$ cat src/rtl/toggle_event_decoder_pkg.sv
// rtl/toggle_event_decoder_pkg.sv - shared types and defaults for the toggle event decoder
package toggle_event_decoder_pkg;

    typedef enum logic {
        INIT = 1'b0,
        RUN  = 1'b1
    } state_t;

    localparam int DEF_CNT_W       = 4;
    localparam int DEF_TOTAL_W     = 16;
    localparam int MIN_SYNC_STAGES = 2;
    localparam int MAX_SYNC_STAGES = 4;

    // Wide enough to count the INIT settle period for the largest legal chain.
    localparam int INIT_CNT_W = 3;

endpackage

$ cat src/rtl/toggle_event_decoder_if.sv
// rtl/toggle_event_decoder_if.sv - event delivery handshake between decoder and consumer
interface toggle_event_decoder_if
    import toggle_event_decoder_pkg::*;
#(
    parameter int CNT_W = DEF_CNT_W
);
    logic             Ev_Valid;
    logic             Ev_Ready;
    logic [CNT_W-1:0] Pending;

    modport master (
        output Ev_Valid,
        output Pending,
        input  Ev_Ready
    );

    modport slave (
        input  Ev_Valid,
        input  Pending,
        output Ev_Ready
    );
endinterface

$ cat src/rtl/toggle_event_decoder_level_sync.sv
// rtl/toggle_event_decoder_level_sync.sv - multi-flop synchroniser for the toggle line
module toggle_event_decoder_level_sync
    import toggle_event_decoder_pkg::*;
#(
    parameter int SYNC_STAGES = MIN_SYNC_STAGES
) (
    input  logic Clk,
    input  logic SR,
    input  logic T_in,
    output logic Level
);
    logic [SYNC_STAGES-1:0] chain;

    always_ff @(posedge Clk or posedge SR) begin
        if (SR) begin
            chain <= '0;
        end else begin
            chain <= {chain[SYNC_STAGES-2:0], T_in};
        end
    end

    assign Level = chain[SYNC_STAGES-1];
endmodule

$ cat src/rtl/toggle_event_decoder.sv
// rtl/toggle_event_decoder.sv - turns each level flip of a toggle line into a queued event
module toggle_event_decoder
    import toggle_event_decoder_pkg::*;
#(
    parameter int SYNC_STAGES = MIN_SYNC_STAGES,
    parameter int CNT_W       = DEF_CNT_W,
    parameter int TOTAL_W     = DEF_TOTAL_W
) (
    input  logic                          Clk,
    input  logic                          SR,
    input  logic                          T_in,
    input  logic                          Clr_Ovf,
    toggle_event_decoder_if.master        ev,
    output logic                          Level,
    output logic                          Overflow,
    output logic [TOTAL_W-1:0]            Total
);
    localparam logic [INIT_CNT_W-1:0] INIT_LAST = INIT_CNT_W'(SYNC_STAGES);

    state_t                  state;
    logic [INIT_CNT_W-1:0]   init_cnt;
    logic                    last_level;
    logic                    level_s;
    logic [CNT_W-1:0]        pending_q;
    logic                    overflow_q;
    logic [TOTAL_W-1:0]      total_q;

    logic toggle_edge;
    logic run_edge;
    logic accept;
    logic full;
    logic drop;

    toggle_event_decoder_level_sync #(
        .SYNC_STAGES (SYNC_STAGES)
    ) u_sync (
        .Clk   (Clk),
        .SR    (SR),
        .T_in  (T_in),
        .Level (level_s)
    );

    always_comb begin
        toggle_edge = level_s ^ last_level;
        run_edge    = (state == RUN) && toggle_edge;
        accept      = ev.Ev_Valid && ev.Ev_Ready;
        full        = (pending_q == {CNT_W{1'b1}});
        drop        = run_edge && !accept && full;
    end

    // INIT lets last_level settle onto the synchronised line so a level
    // already high at reset release is not mistaken for a flip.
    always_ff @(posedge Clk or posedge SR) begin
        if (SR) begin
            state      <= INIT;
            init_cnt   <= '0;
            last_level <= 1'b0;
            pending_q  <= '0;
            overflow_q <= 1'b0;
            total_q    <= '0;
        end else begin
            last_level <= level_s;

            case (state)
                INIT: begin
                    init_cnt <= init_cnt + 1'b1;
                    if (init_cnt == INIT_LAST) begin
                        state <= RUN;
                    end
                end
                RUN:     state <= RUN;
                default: state <= INIT;
            endcase

            if (run_edge && !accept && !full) begin
                pending_q <= pending_q + 1'b1;
            end else if (accept && !run_edge) begin
                pending_q <= pending_q - 1'b1;
            end

            if (drop) begin
                overflow_q <= 1'b1;
            end else if (Clr_Ovf) begin
                overflow_q <= 1'b0;
            end

            // Dropped events still count toward the running total.
            if (run_edge) begin
                total_q <= total_q + 1'b1;
            end
        end
    end

    assign ev.Ev_Valid = (pending_q != '0);
    assign ev.Pending  = pending_q;
    assign Level       = level_s;
    assign Overflow    = overflow_q;
    assign Total       = total_q;
endmodule

$ cat src/flat_wrapper.sv
// flat-port wrapper written by rule: the top's interface ports become plain ports
module toggle_event_decoder_flat import toggle_event_decoder_pkg::*;
#(
    parameter int SYNC_STAGES = MIN_SYNC_STAGES,
    parameter int CNT_W       = DEF_CNT_W,
    parameter int TOTAL_W     = DEF_TOTAL_W
)
  (Clk, SR, T_in, Clr_Ovf, Level, Overflow, Total, ev_Ev_Valid, ev_Pending, ev_Ev_Ready);
  toggle_event_decoder_if #(.CNT_W(CNT_W)) ev_i ();
  input  logic Clk;
  input  logic SR;
  input  logic T_in;
  input  logic Clr_Ovf;
  output logic Level;
  output logic Overflow;
  output logic [TOTAL_W-1:0] Total;
  output wire logic [$bits(ev_i.Ev_Valid)-1:0] ev_Ev_Valid;
  output wire logic [$bits(ev_i.Pending)-1:0] ev_Pending;
  input wire logic [$bits(ev_i.Ev_Ready)-1:0] ev_Ev_Ready;
  assign ev_Ev_Valid = ev_i.Ev_Valid;
  assign ev_Pending = ev_i.Pending;
  assign ev_i.Ev_Ready = ev_Ev_Ready;
  toggle_event_decoder #(.SYNC_STAGES(SYNC_STAGES), .CNT_W(CNT_W), .TOTAL_W(TOTAL_W)) u_core (.Clk(Clk), .SR(SR), .T_in(T_in), .Clr_Ovf(Clr_Ovf), .ev(ev_i), .Level(Level), .Overflow(Overflow), .Total(Total));
endmodule
$ cat config.mk
export PLATFORM = asap7
export DESIGN_NAME = toggle_event_decoder_flat
export DESIGN_NICKNAME = d
export VERILOG_FILES = /design/src/rtl/toggle_event_decoder_pkg.sv /design/src/rtl/toggle_event_decoder_if.sv /design/src/rtl/toggle_event_decoder_level_sync.sv /design/src/rtl/toggle_event_decoder.sv /design/src/flat_wrapper.sv
export SDC_FILE = /design/constraint.sdc
export NUM_CORES = 1
export LEC_CHECK = 0
export ABC_AREA = 1
export ABC_CLOCK_PERIOD_IN_PS = 660
export BUFFER_PORTS_ARGS = -buffer_cell BUFx4_ASAP7_75t_R
export CAP_MARGIN = 10
export CORE_AREA = 1 1 8 8.2
export CORNER = TC
export CTS_CLUSTER_DIAMETER = 10
export DETAILED_ROUTE_END_ITERATION = 10
export DIE_AREA = 0 0 9 9.2
export HOLD_SLACK_MARGIN = 8.0
export PLACE_DENSITY = 0.79
export SYNTH_ARGS = -nofsm -noshare
export SYNTH_HDL_FRONTEND = slang
export SYNTH_SLANG_ARGS = --single-unit
export TNS_END_PERCENT = 10
$ cat constraint.sdc
# times in ps, capacitances in fF
create_clock -name Clk -period 660 [get_ports Clk]
set_input_delay 132 -clock Clk [delete_from_list [all_inputs] [get_ports Clk]]
set_output_delay 132 -clock Clk [all_outputs]
set_load 5 [all_outputs]
## Yosys cells after proc, flatten, opt, wreduce, memory -nomap -nowiden

Index checks and enable logic that the tools add are counted.

| storage, ports and cells | value |
|---|---|
| flip-flop bits (word level) | 28 |
| input bits | 5 |
| output and inout bits | 23 |
| logic and storage cells | 33 |

| cells by class | value |
|---|---|
| $add $sub $neg | 4 |
| equal/unequal tests | 2 |
| multiplexer cells | 6 |
| bitwise logic cells | 2 |
| reduce and logical (&&, ||, !) cells | 12 |

Operators by type and width:

| kind | number |
|---|---|
| $add 16x1->16 const B | 1 |
| $mux 4 | 2 |
| $logic_and 1x1->1 | 6 |
| $add 4x1->4 const B | 1 |
| $eq 4x4->1 const B | 1 |
| $reduce_bool 2->1 | 2 |
| $reduce_bool 4->1 | 1 |
| $sub 4x1->4 const B | 1 |
| $add 3x1->3 const B | 1 |
| $eq 3x2->1 const B | 1 |
| $logic_not 1->1 | 3 |
| $mux 1 | 3 |
| $pmux 1 s2 | 1 |
| $not 1->1 | 1 |
| $xor 1x1->1 | 1 |

## Depth between registers and ports, before layout

Gate-level depths: netlist of the first run.

| logic depth | value |
|---|---|
| depth after elaboration | 6 |
| depth in mapped cells | 9 |
| mapped depth without buffers | 9 |

## Cells and area by module

Synthesis of the first run repeated with hierarchy kept, for this count alone.

| second synthesis, totals | value |
|---|---|
| cells, all modules | 149 |
| area total of the unflattened synthesis | 22.453 µm² |

By module, submodules not included:

| module | instances | cells an instance | area each (µm²) | seq. area each (µm²) |
|---|---|---|---|---|
| toggle_event_decoder | 1 | 143 | 21.433 | 9.856 |
| toggle_event_decoder_level_sync | 1 | 6 | 1.021 | 0.758 |

## Worst setup path after synthesis of the first run

Ideal clock, no wire load.

| timing path | value |
|---|---|
| path type | register to register |
| start point | reg u_core.pending_q[1] (netlist: u_core.ev.Pending[1]) |
| end point | reg u_core.pending_q[2] (netlist: u_core.ev.Pending[2]) |
| setup time | 25.4 ps |
| arrival time | 297.3 ps |
| data required time | 634.6 ps |
| setup slack | 337.3 ps |
| cell stages (with the launch flop) | 9 |
| buffers on the path | 0 |
| clock period less this slack | 322.7 ps |
| cell sequence | DFFASRHQNx1 INVx2 AND4x1 INVx2 NAND2x1 INVx1 FAx1 XNOR2x2 OAI21x1 |

| on the way | value |
|---|---|
| longest elaborated chain between the ends | 6 |
| elaborated cells between the ends (all ways) | 13 |
| those cells by class | 2 x add/sub; 1 x eq/ne; 2 x mux; 8 x reduce/logical |

Ends and longest elaborated chain:

| element | RTL line | source |
|---|---|---|
| start: declaration | toggle_event_decoder.sv:24 | `logic [CNT_W-1:0] pending_q;` |
| start signal: assignment | toggle_event_decoder.sv:76 | `pending_q <= pending_q + 1'b1;` |
| start signal: assignment | toggle_event_decoder.sv:78 | `pending_q <= pending_q - 1'b1;` |
| parallel branches: the longest is 6 deep, another holds $sub 4x1->4 | n/a |  |

Parallel ways; which one is timed is not known. The select of a mux whose other input is x is not followed.
A chain may end at the register's enable or synchronous reset.

## Worst setup path after layout of the first run

| timing path | value |
|---|---|
| start point | reg u_core.pending_q[1] (netlist: u_core.ev.Pending[1]) |
| end point | out ev_Ev_Valid |

| on the way | value |
|---|---|
| longest elaborated chain between the ends | 1 |

Ends and longest elaborated chain:

| element | RTL line | source |
|---|---|---|
| $reduce_bool 4->1 | toggle_event_decoder.sv:94 | `assign ev.Ev_Valid = (pending_q != '0);` |
| end: declaration | flat_wrapper.sv:17 | `output wire logic [$bits(ev_i.Ev_Valid)-1:0] ev_Ev_Valid;` |

Every way passes these cells.

==> results of run 1 <==
## cell families after synthesis
logic type,share of synthesized area [%]
XOR/XNOR,11.21
other,0.2013
buffers and inverters,7.987
adder cells (fa/ha/maj),0.9396
AND/OR/NAND/NOR,20.20
AO/OA/AOI/OAI,10.60
flip-flops,48.86
## worst max path at each step
| stage | start | end | slack, ps | depth (start not counted) |
|---|---|---|---|---|
| 2_1_floorplan | u_core.ev.Pending[1] | u_core.ev.Pending[2] | 337 | 8 |
| 3_3_place_gp | ev_Ev_Ready | u_core.ev.Pending[2] | 309 | 9 |
| 4_1_cts | u_core.ev.Pending[1] | ev_Ev_Valid | 283 | 4 |
| 3_5_place_dp | ev_Ev_Ready | u_core.ev.Pending[2] | 303 | 9 |
| 6_report | u_core.ev.Pending[1] | ev_Ev_Valid | 286 | 4 |
| 5_1_grt | u_core.ev.Pending[1] | ev_Ev_Valid | 274 | 4 |
## stage by stage
| step | cell area (µm²) | hold slack (ps) |
|---|---|---|
| 2_1_floorplan | 22.91 | 46.63 |
| 3_3_place_gp | 27.18 | 47.33 |
| 3_5_place_dp | 27.18 | 48.26 |
| 4_1_cts | 27.57 | 46.31 |
| 5_1_grt | 27.57 | 48.55 |
| 6_report | 27.57 | 45.51 |
## cell usage after synthesis, drive strengths merged
cell type  number
INV            36
DFFASRHQN      28
NAND2          12
XOR2           12
NOR2           10
AND2            6
AO21            5
AOI21           5
NAND3           5
OAI21           5
OA21            4
AND3            3
XNOR2           3
AND4            1
FA              1
NOR3            1
OA22            1
OAI22           1
TIEHI           1
## critical path: stages (launching register included)
cell         delay, ps
DFFASRHQNx1        101
NAND2x2             25
INVx1               20
NAND2x1             14
BUFx4               30
## state kept, by name, indices dropped and copies added (netlist names)
| signal | flops |
|---|---|
| u_core.u_sync.chain | 2 |
| u_core.Overflow | 1 |
| u_core.init_cnt | 3 |
| u_core.last_level | 1 |
| u_core.state | 1 |
| u_core.Total | 16 |
| u_core.ev.Pending | 4 |
## final cells by class
type,count,area (µm²),area share (%)
sequential,28,10.61,38.50
multi-input combinational,75,9.331,33.84
timing repair buffer,27,2.756,9.995
inverter,36,1.735,6.293
tap,52,1.516,5.500
tie,28,1.225,4.442
clock buffer,4,0.3937,1.428
## power by group
part,total [mW],switching (mW),internal (mW)
sequential,0.0689,0.0144,0.0545
clock,0.0241,0.0143,0.00981
combinational,0.0997,0.0551,0.0447
## routing by layer
layer | global-route usage (%) | part of all wire (%)
M2 | 10.00 | 39
M3 | 9.315 | 48
M4 | 1.327 | 6.7
M5 | 2.846 | 5.7
M6 | 0 | 0
M7 | 0 | 0
==> flow_metrics.py, run 1 <==
metrics = {
    "status": {
        "outcome": "complete, no violations",
    },
    "critical_path": {
        "r2r-end": "u_core.ev.Pending[2]",
        "endpoint_kind": "output port",
        "worstPathArrival_ps": 242,
        "path_class": "flip-flop to output port",
        "r2r-start": "u_core.ev.Pending[1]",
        "crit_fanout": 5,
        "reg2reg_slack_ps": 329,
        "reg2regPathDepth": 9,
        "critPathLaunchType": "flip-flop",
        "worst_ep_required_time_ps": 528,
    },
    "finish": {
        "finalNetCount": 205,
        "instances_no_fill": 250,
        "diodes": 0,
        "synthToLayoutAreaGrowth_pct": 26.91,
        "final_cell_mix": "DFFASRHQNx1 (28), TIEHIx1 (28), INVx1 (27), BUFx4 (27), XOR2x2 (10)",
        "fin_util_pct": 56.38,
        "drive_above_1_share_pct": 35.86,
        "fillers": 258,
    },
    "drt": {
        "wl_um": 300,
        "drtIter0Drc": 11,
        "dr_wl_m3_um": 145,
        "vias": 1221,
        "wl_m2_um": 116,
        "drtAntennaViolNets": 0,
        "vias_per_cell": 4.884,
        "wl_per_cell_um": 1.200,
        "wl_m4_um": 20,
        "drc_errors": 0,
        "drt-pass1-iter-count": 2,
    },
    "placement": {
        "port_buffers": 27,
        "place_hpwl_um": 250.4,
        "place_ws_ps": 303.4,
        "post-place-cells": 246,
        "gp_congestion": 0.4959,
    },
    "yosys": {
        "yosysTopAreaCellShare_pct": 48.86,
        "synth-warning-count": 1,
        "synth_area_leader_cell": "DFFASRHQNx1",
        "syn_avg_cell_area_um2": 0.1552,
        "ys_ff_latch": 28,
        "syn_area_um2": 21.72,
        "ys_types": 26,
        "ys_seq_area_share_pct": 48.86,
        "synthCells": 140,
        "synth_area_leaders": "DFFASRHQNx1 (49%), XOR2x2 (7.4%), INVx1 (5.4%)",
    },
    "clock_network": {
        "tritoncts": "done",
        "clk_latency_ps": 51,
        "post-cts-setup-buffers": 0,
        "clkTransAtPathRegs_ps": 45,
        "post_cts_resized": 0,
        "root_buffer": "BUFx2",
        "htree_levels": 1,
        "cts_buffers": 3,
        "hold_buffers": 0,
        "cts.sinks": 28,
        "clk_path_buf_depth": 2,
    },
    "hold_path": {
        "hold_path_depth": 1,
        "holdPathEnd": "u_core.u_sync.chain[1]",
        "hold_path.class": "flip-flop to flip-flop",
        "hp-start": "u_core.u_sync.chain[0]",
    },
    "sta": {
        "max_freq_mhz": 2671,
        "fin_setup_tns_ps": 0,
        "tightestPinTransition_ps": 235.9,
        "skew_ps": 4.902,
        "max-slew-margin-rel_pct": 26.29,
        "fin_crit_ps": 374.3,
        "min_period_over_period_pct": 56.72,
        "finalWorstSetupSlack_ps": 285.7,
        "grt_setup_unrepaired": "false",
        "setup_viol": 0,
        "drv_slew": 0,
        "final_hold_viol_count": 0,
    },
    "power": {
        "p_leak_nw": 19.46,
        "power_uw": 192.8,
        "peakVddDrop_v": 0.001357,
        "p_per_area_nw_per_um2": 6991,
    },
    "grt": {
        "first_global_vias": 1220,
        "grt_pass1_wl_um": 513,
        "grt.total_usage_pct": 4.779,
        "grt_max_degree": 29,
        "gr-total-overflow": 0,
    },
    "floorplanning": {
        "ios": 28,
        "core_um2": 48.90,
        "fp.dieH_um": 9.200,
        "core.rowCount": 26,
        "dieArea_um2": 82.80,
        "initial_core_util_pct": 44.42,
        "die_x_um": 9,
    },
    "job": {
        "drv_cap": 0,
    },
}
Note: power is estimated with default switching activity, not from simulation.
==> run 2: changes to the inputs <==
Settings changed: ABC_AREA 1 to 0, ABC_CLOCK_PERIOD_IN_PS 660 to 381, CORE_AREA 1 1 8 8.2 to 1 1 7.7 7.9, DIE_AREA 0 0 9 9.2 to 0 0 8.7 8.9, PLACE_DENSITY 0.79 to 0.8.
Clock period 660 ps to 381 ps, I/O delays scaled along.
==> flow_metrics.py, run 2 <==
metrics = {
    "finish": {
        "final_cell_mix": "INVx1 (31), DFFASRHQNx1 (28), TIEHIx1 (28), BUFx4 (27), XNOR2x2 (15)",
        "instances_no_fill": 232,
        "ff_latch_area_um2": 10.61,
        "largest_reg_flops": 16,
        "finalNetCount": 189,
        "layout_commonest_cell": "INVx1",
        "synthToLayoutAreaGrowth_pct": 28.90,
        "drive_above_1_share_pct": 32.42,
        "fin_util_pct": 57.01,
        "multiInputGateArea_um2": 7.669,
        "diodes": 0,
        "fillers": 240,
    },
    "clock_network": {
        "root_buffer": "BUFx2",
        "hold_buffers": 0,
        "clkTransAtPathRegs_ps": 45,
        "clk_latency_ps": 52,
        "clk_path_buf_depth": 2,
        "post-cts-setup-buffers": 0,
        "tritoncts": "done",
        "cts.sinks": 28,
        "htree_levels": 1,
        "cts_buffers": 3,
        "post_cts_resized": 0,
    },
    "yosys": {
        "synth_area_leader_cell": "DFFASRHQNx1",
        "syn_area_um2": 19.83,
        "yosysTopAreaCellShare_pct": 53.53,
        "synth_area_leaders": "DFFASRHQNx1 (54%), XNOR2x2 (12%), INVx1 (6.8%)",
        "ys_seq_area_share_pct": 53.53,
        "synth_common_cells": "INVx1 (31), DFFASRHQNx1 (28), XNOR2x2 (15), OR3x1 (11)",
        "syn_avg_cell_area_um2": 0.1599,
        "ys_types": 21,
        "ys_ff_latch": 28,
        "synthCells": 124,
        "synth_most_common_cell": "INVx1",
        "synthArstFlopShare_pct": 100.0,
        "ys.flop_type": "DFFASRHQNx1",
        "synth-warning-count": 1,
    },
    "placement": {
        "gp_congestion": 0.4973,
        "place_hpwl_um": 230,
        "post-place-cells": 228,
        "port_buffers": 27,
    },
    "grt": {
        "grt_max_degree": 29,
        "gr-total-overflow": 0,
        "grt.total_usage_pct": 4.972,
        "grt_pass1_wl_um": 501,
        "m3_usage_pct": 10.26,
        "first_global_vias": 1175,
        "use_m4_pct": 2.326,
        "m2_usage_pct": 9.590,
        "top_usage_layer": "M3",
    },
    "critical_path": {
        "crit_fanout": 7,
        "endpoint_kind": "flip-flop",
        "cpMostUsedCell": "AND2x2",
        "worstPathArrival_ps": 360,
        "crit_buf_inv": 0,
        "critical_path.top_delay_family": "simple AND/OR/NAND/NOR gates",
        "worst_ep_required_time_ps": 422,
        "slowest_stage": "DFFASRHQNx1",
        "r2r-start": "u_core.ev.Pending[1]",
        "reg2reg_slack_ps": 62,
        "r2r-end": "u_core.ev.Pending[2]",
        "reg2regPathDepth": 7,
        "max_stage_delay_ps": 93,
        "critPathLaunchType": "flip-flop",
        "path_class": "flip-flop to flip-flop",
        "path_cells": "AND4x1 -> OA211x2 -> AND2x2 -> FAx1 -> AND2x2 -> AO22x1 -> XNOR2x2",
    },
    "sta": {
        "final_hold_viol_count": 0,
        "grt_setup_unrepaired": "false",
        "fin_setup_tns_ps": 0,
        "min_period_over_period_pct": 83.70,
        "tightestPinTransition_ps": 227.7,
        "setup_viol": 0,
        "max_freq_mhz": 3136,
        "max-slew-margin-rel_pct": 28.84,
        "worst_hold_slack_ps": 24.48,
        "fin_crit_ps": 318.9,
        "drv_slew": 0,
        "skew_ps": 5.863,
    },
    "floorplanning": {
        "core_um2": 44.83,
        "initial_core_util_pct": 44.23,
        "dieArea_um2": 77.43,
        "die_x_um": 8.700,
        "ios": 28,
        "core.rowCount": 25,
        "fp.dieH_um": 8.900,
    },
    "drt": {
        "drt-pass1-iter-count": 2,
        "wl_m2_um": 106,
        "wl_per_cell_um": 1.272,
        "vias_per_cell": 5.362,
        "wl_m4_um": 28,
        "dr_wl_m3_um": 148,
        "drtIter0Drc": 5,
        "wl_um": 295,
        "vias": 1244,
        "drtAntennaViolNets": 0,
        "drc_errors": 0,
    },
    "power": {
        "p_sw_uw": 113.1,
        "p_int_uw": 177.3,
        "p_leak_nw": 18.64,
        "p_per_area_nw_per_um2": 11360,
        "p_seq_share_pct": 38.0,
        "power_uw": 290.4,
        "power_frac_clock_pct": 14.4,
        "combinationalPowerShare_pct": 47.5,
        "switching_share_pct": 38.95,
        "peakVddDrop_v": 0.002551,
    },
    "hold_path": {
        "holdPathEnd": "u_core.u_sync.chain[0]",
        "hold_path.class": "input pin to flip-flop",
        "hp-start": "T_in",
        "hold_path_depth": 1,
    },
    "status": {
        "outcome": "complete, no violations",
    },
    "job": {
        "drv_cap": 0,
    },
}
-- run 2: cell count changes after synthesis, moves of 4 or more --
cell	change
OR3x1	+11
AOI21x1	-5
XOR2x2	-9
INVx1	+4
INVx2	-7
OR4x1	+6
NAND2x1	-7
NAND3x1	-4
NOR2x1	-8
XNOR2x2	+12
-- run 2: worst max-delay path by stage --
stage / slack, ps / start / cells after the start / endpoint
global route: 55 / u_core.ev.Pending[1] / 7 / u_core.ev.Pending[2]
CTS: 63 / u_core.ev.Pending[1] / 7 / u_core.ev.Pending[2]
global placement: 72 / u_core.ev.Pending[1] / 7 / u_core.ev.Pending[2]
finish: 62 / u_core.ev.Pending[1] / 7 / u_core.ev.Pending[2]
detailed placement: 68 / u_core.ev.Pending[1] / 7 / u_core.ev.Pending[2]
floorplan: 76 / u_core.ev.Pending[0] / 7 / u_core.ev.Pending[2]
-- run 2: metrics by stage --
stage	area (µm²)	setup slack, ps
after global placement	25.17	71.77
after CTS	25.56	63.36
after floorplan	21.01	75.61
final	25.56	62.10
after global routing	25.56	55.47
after detailed placement	25.17	67.94
-- run 2: worst reg2reg max path, stage delays in order, from the launching register on --
cell,delay [ps]
DFFASRHQNx1,93
AND4x1,47
OA211x2,38
AND2x2,26
FAx1,20
AND2x2,30
AO22x1,27
XNOR2x2,29
-- run 2: area by class of cell --
type                    instances  area share, %
well taps                      50          5.705
flip-flops and latches         28          41.53
repair buffers                 28          11.12
clock buffers                   4          1.540
multi-input cells              63          30.01
tie cells                      28          4.792
inverters                      31          5.305
-- run 2: layer usage --
| layer | vias to the layer above | part of all wire (%) |
|---|---|---|
| M1 | 466 | - |
| M2 | 706 | 36 |
| M3 | 57 | 50 |
| M4 | 15 | 9.5 |
| M5 | 0 | 3.7 |
| M6 | 0 | 0 |
| M7 | - | 0 |
-- run 2: logic make-up after synthesis --
logic type | count (synthesis) | synth area share, %
AND/OR/NAND/NOR | 30 | 13.82
XOR/XNOR | 19 | 15.59
buffers and inverters | 32 | 7.574
adder cells (fa/ha/maj) | 1 | 1.029
flip-flops | 28 | 53.53
other | 1 | 0.2206
AO/OA/AOI/OAI | 13 | 8.235
-- run 2: power groups by stage --
stage | logic [mW] | clock network (mW) | registers [mW]
4_1_cts | 0.139 | 0.0430 | 0.111
2_1_floorplan | 0.0968 | 0 | 0.114
3_5_place_dp | 0.138 | 0 | 0.113
5_1_grt | 0.144 | 0.0447 | 0.112
6_report | 0.138 | 0.0419 | 0.110
3_3_place_gp | 0.138 | 0 | 0.113
==> run 3: changes to the inputs <==
Settings changed: ABC_CLOCK_PERIOD_IN_PS 381 to 330.
Clock period 381 ps to 330 ps, I/O delays scaled along.
==> flow_metrics.py, run 3 (synthesis results as in run 2) <==
metrics = {
    "clock_network": {
        "hold_buffers": 0,
        "clkTransAtPathRegs_ps": 45,
        "htree_levels": 1,
        "tritoncts": "done",
        "cts.sinks": 28,
        "post_cts_resized": 0,
        "root_buffer": "BUFx2",
        "clk_latency_ps": 51,
        "clk_path_buf_depth": 2,
        "post-cts-setup-buffers": 0,
        "cts_buffers": 3,
    },
    "drt": {
        "wl_per_cell_um": 1.249,
        "drtIter0Drc": 34,
        "vias": 1237,
        "dr_wl_m3_um": 140,
        "top_layer_used": "M5",
        "vias_per_cell": 5.219,
        "drtAntennaViolNets": 0,
        "wl_m2_um": 113,
        "wl_m4_um": 28,
        "drt-pass1-iter-count": 2,
        "wl_um": 296,
        "drc_errors": 0,
    },
    "grt": {
        "grt.total_usage_pct": 5.257,
        "gr-total-overflow": 0,
        "grt_max_degree": 29,
        "grt_pass1_wl_um": 530,
        "first_global_vias": 1220,
    },
    "finish": {
        "layout_commonest_cell": "INVx1",
        "fin_area_um2": 26.00,
        "drive_above_1_share_pct": 34.22,
        "synthToLayoutAreaGrowth_pct": 31.10,
        "diodes": 0,
        "largest_reg_flops": 16,
        "final_cell_mix": "INVx1 (31), DFFASRHQNx1 (28), TIEHIx1 (28), BUFx4 (27), XNOR2x2 (15)",
        "finalNetCount": 194,
        "fin_util_pct": 57.98,
    },
    "power": {
        "p_per_area_nw_per_um2": 13190,
        "p_leak_nw": 19.33,
        "peakVddDrop_v": 0.002291,
        "power_uw": 343.0,
    },
    "floorplanning": {
        "core_um2": 44.83,
        "fp.dieH_um": 8.900,
        "core.rowCount": 25,
        "dieArea_um2": 77.43,
        "ios": 28,
        "initial_core_util_pct": 44.23,
        "die_x_um": 8.700,
    },
    "sta": {
        "min_period_over_period_pct": 89.70,
        "max-slew-margin-rel_pct": 73.72,
        "fin_setup_tns_ps": 0,
        "final_hold_viol_count": 0,
        "tightestPinTransition_ps": 84.08,
        "setup_viol": 0,
        "fin_crit_ps": 296.0,
        "finalWorstSetupSlack_ps": 34.00,
        "skew_ps": 5.170,
        "grt_setup_unrepaired": "false",
        "drv_slew": 0,
        "max_freq_mhz": 3378,
    },
    "critical_path": {
        "worst_ep_required_time_ps": 372,
        "critPathLaunchType": "flip-flop",
        "endpoint_kind": "flip-flop",
        "worstPathArrival_ps": 338,
        "path_class": "flip-flop to flip-flop",
        "crit_fanout": 5,
    },
    "job": {
        "drv_cap": 0,
    },
    "placement": {
        "place_area_um2": 25.60,
        "place_hpwl_um": 234.3,
        "place_ws_ps": 39.15,
        "port_buffers": 27,
        "gp_congestion": 0.4992,
    },
    "hold_path": {
        "hold_path.class": "input pin to flip-flop",
    },
    "status": {
        "outcome": "complete, no violations",
    },
}
[run 3: worst max-delay path, cell delays in order (launching register included)]
cell,delay [ps]
DFFASRHQNx1,77
XOR2x2,45
OA211x2,36
AND2x2,26
FAx1,20
AND2x2,26
AO22x1,26
XNOR2x2,29
[run 3: path summary, 6_finish.rpt]
path                                     endpoint  depth (start not counted)              startpoint  slack (ps)
min reg2reg                u_core.u_sync.chain[1]                          1  u_core.u_sync.chain[0]          45
min in group asynchronous  u_core.u_sync.chain[0]                          3                      SR          44
min                        u_core.u_sync.chain[0]                          1                    T_in          14
max reg2reg                  u_core.ev.Pending[2]                          7  u_core.u_sync.chain[1]          34
max in group asynchronous        u_core.Total[15]                          3                      SR         256
max                          u_core.ev.Pending[2]                          7  u_core.u_sync.chain[1]          34
[run 3: final cells by class]
type / count / area, µm²
well taps: 50 / 1.458
clock buffers: 4 / 0.3937
inverters: 31 / 1.356
tie cells: 28 / 1.225
flip-flops and latches: 28 / 10.61
fillers: 231 / 18.84
repair buffers: 33 / 3.281
multi-input cells: 63 / 7.669
[run 3: routing by layer]
layer,vias to the layer above,GRT usage (%)
M7,-,0
M6,0,0
M5,0,2.098
M4,14,2.273
M3,54,10.09
M2,694,11.29
M1,475,-
[run 3: stage by stage]
step                      hold slack, ps  cells
after floorplan                    46.63    151
after global placement             47.13    233
after detailed placement           47.77    233
after CTS                          13.03    237
after global routing               11.49    237
final                              13.93    237
[run 3: report_power, final]
part / leakage [nW] / total [mW] / internal, mW / switching [mW]
registers: 4.63 / 0.121 / 0.106 / 0.0143
clock network: 0.443 / 0.0483 / 0.0196 / 0.0286
logic: 14.3 / 0.174 / 0.0848 / 0.0892
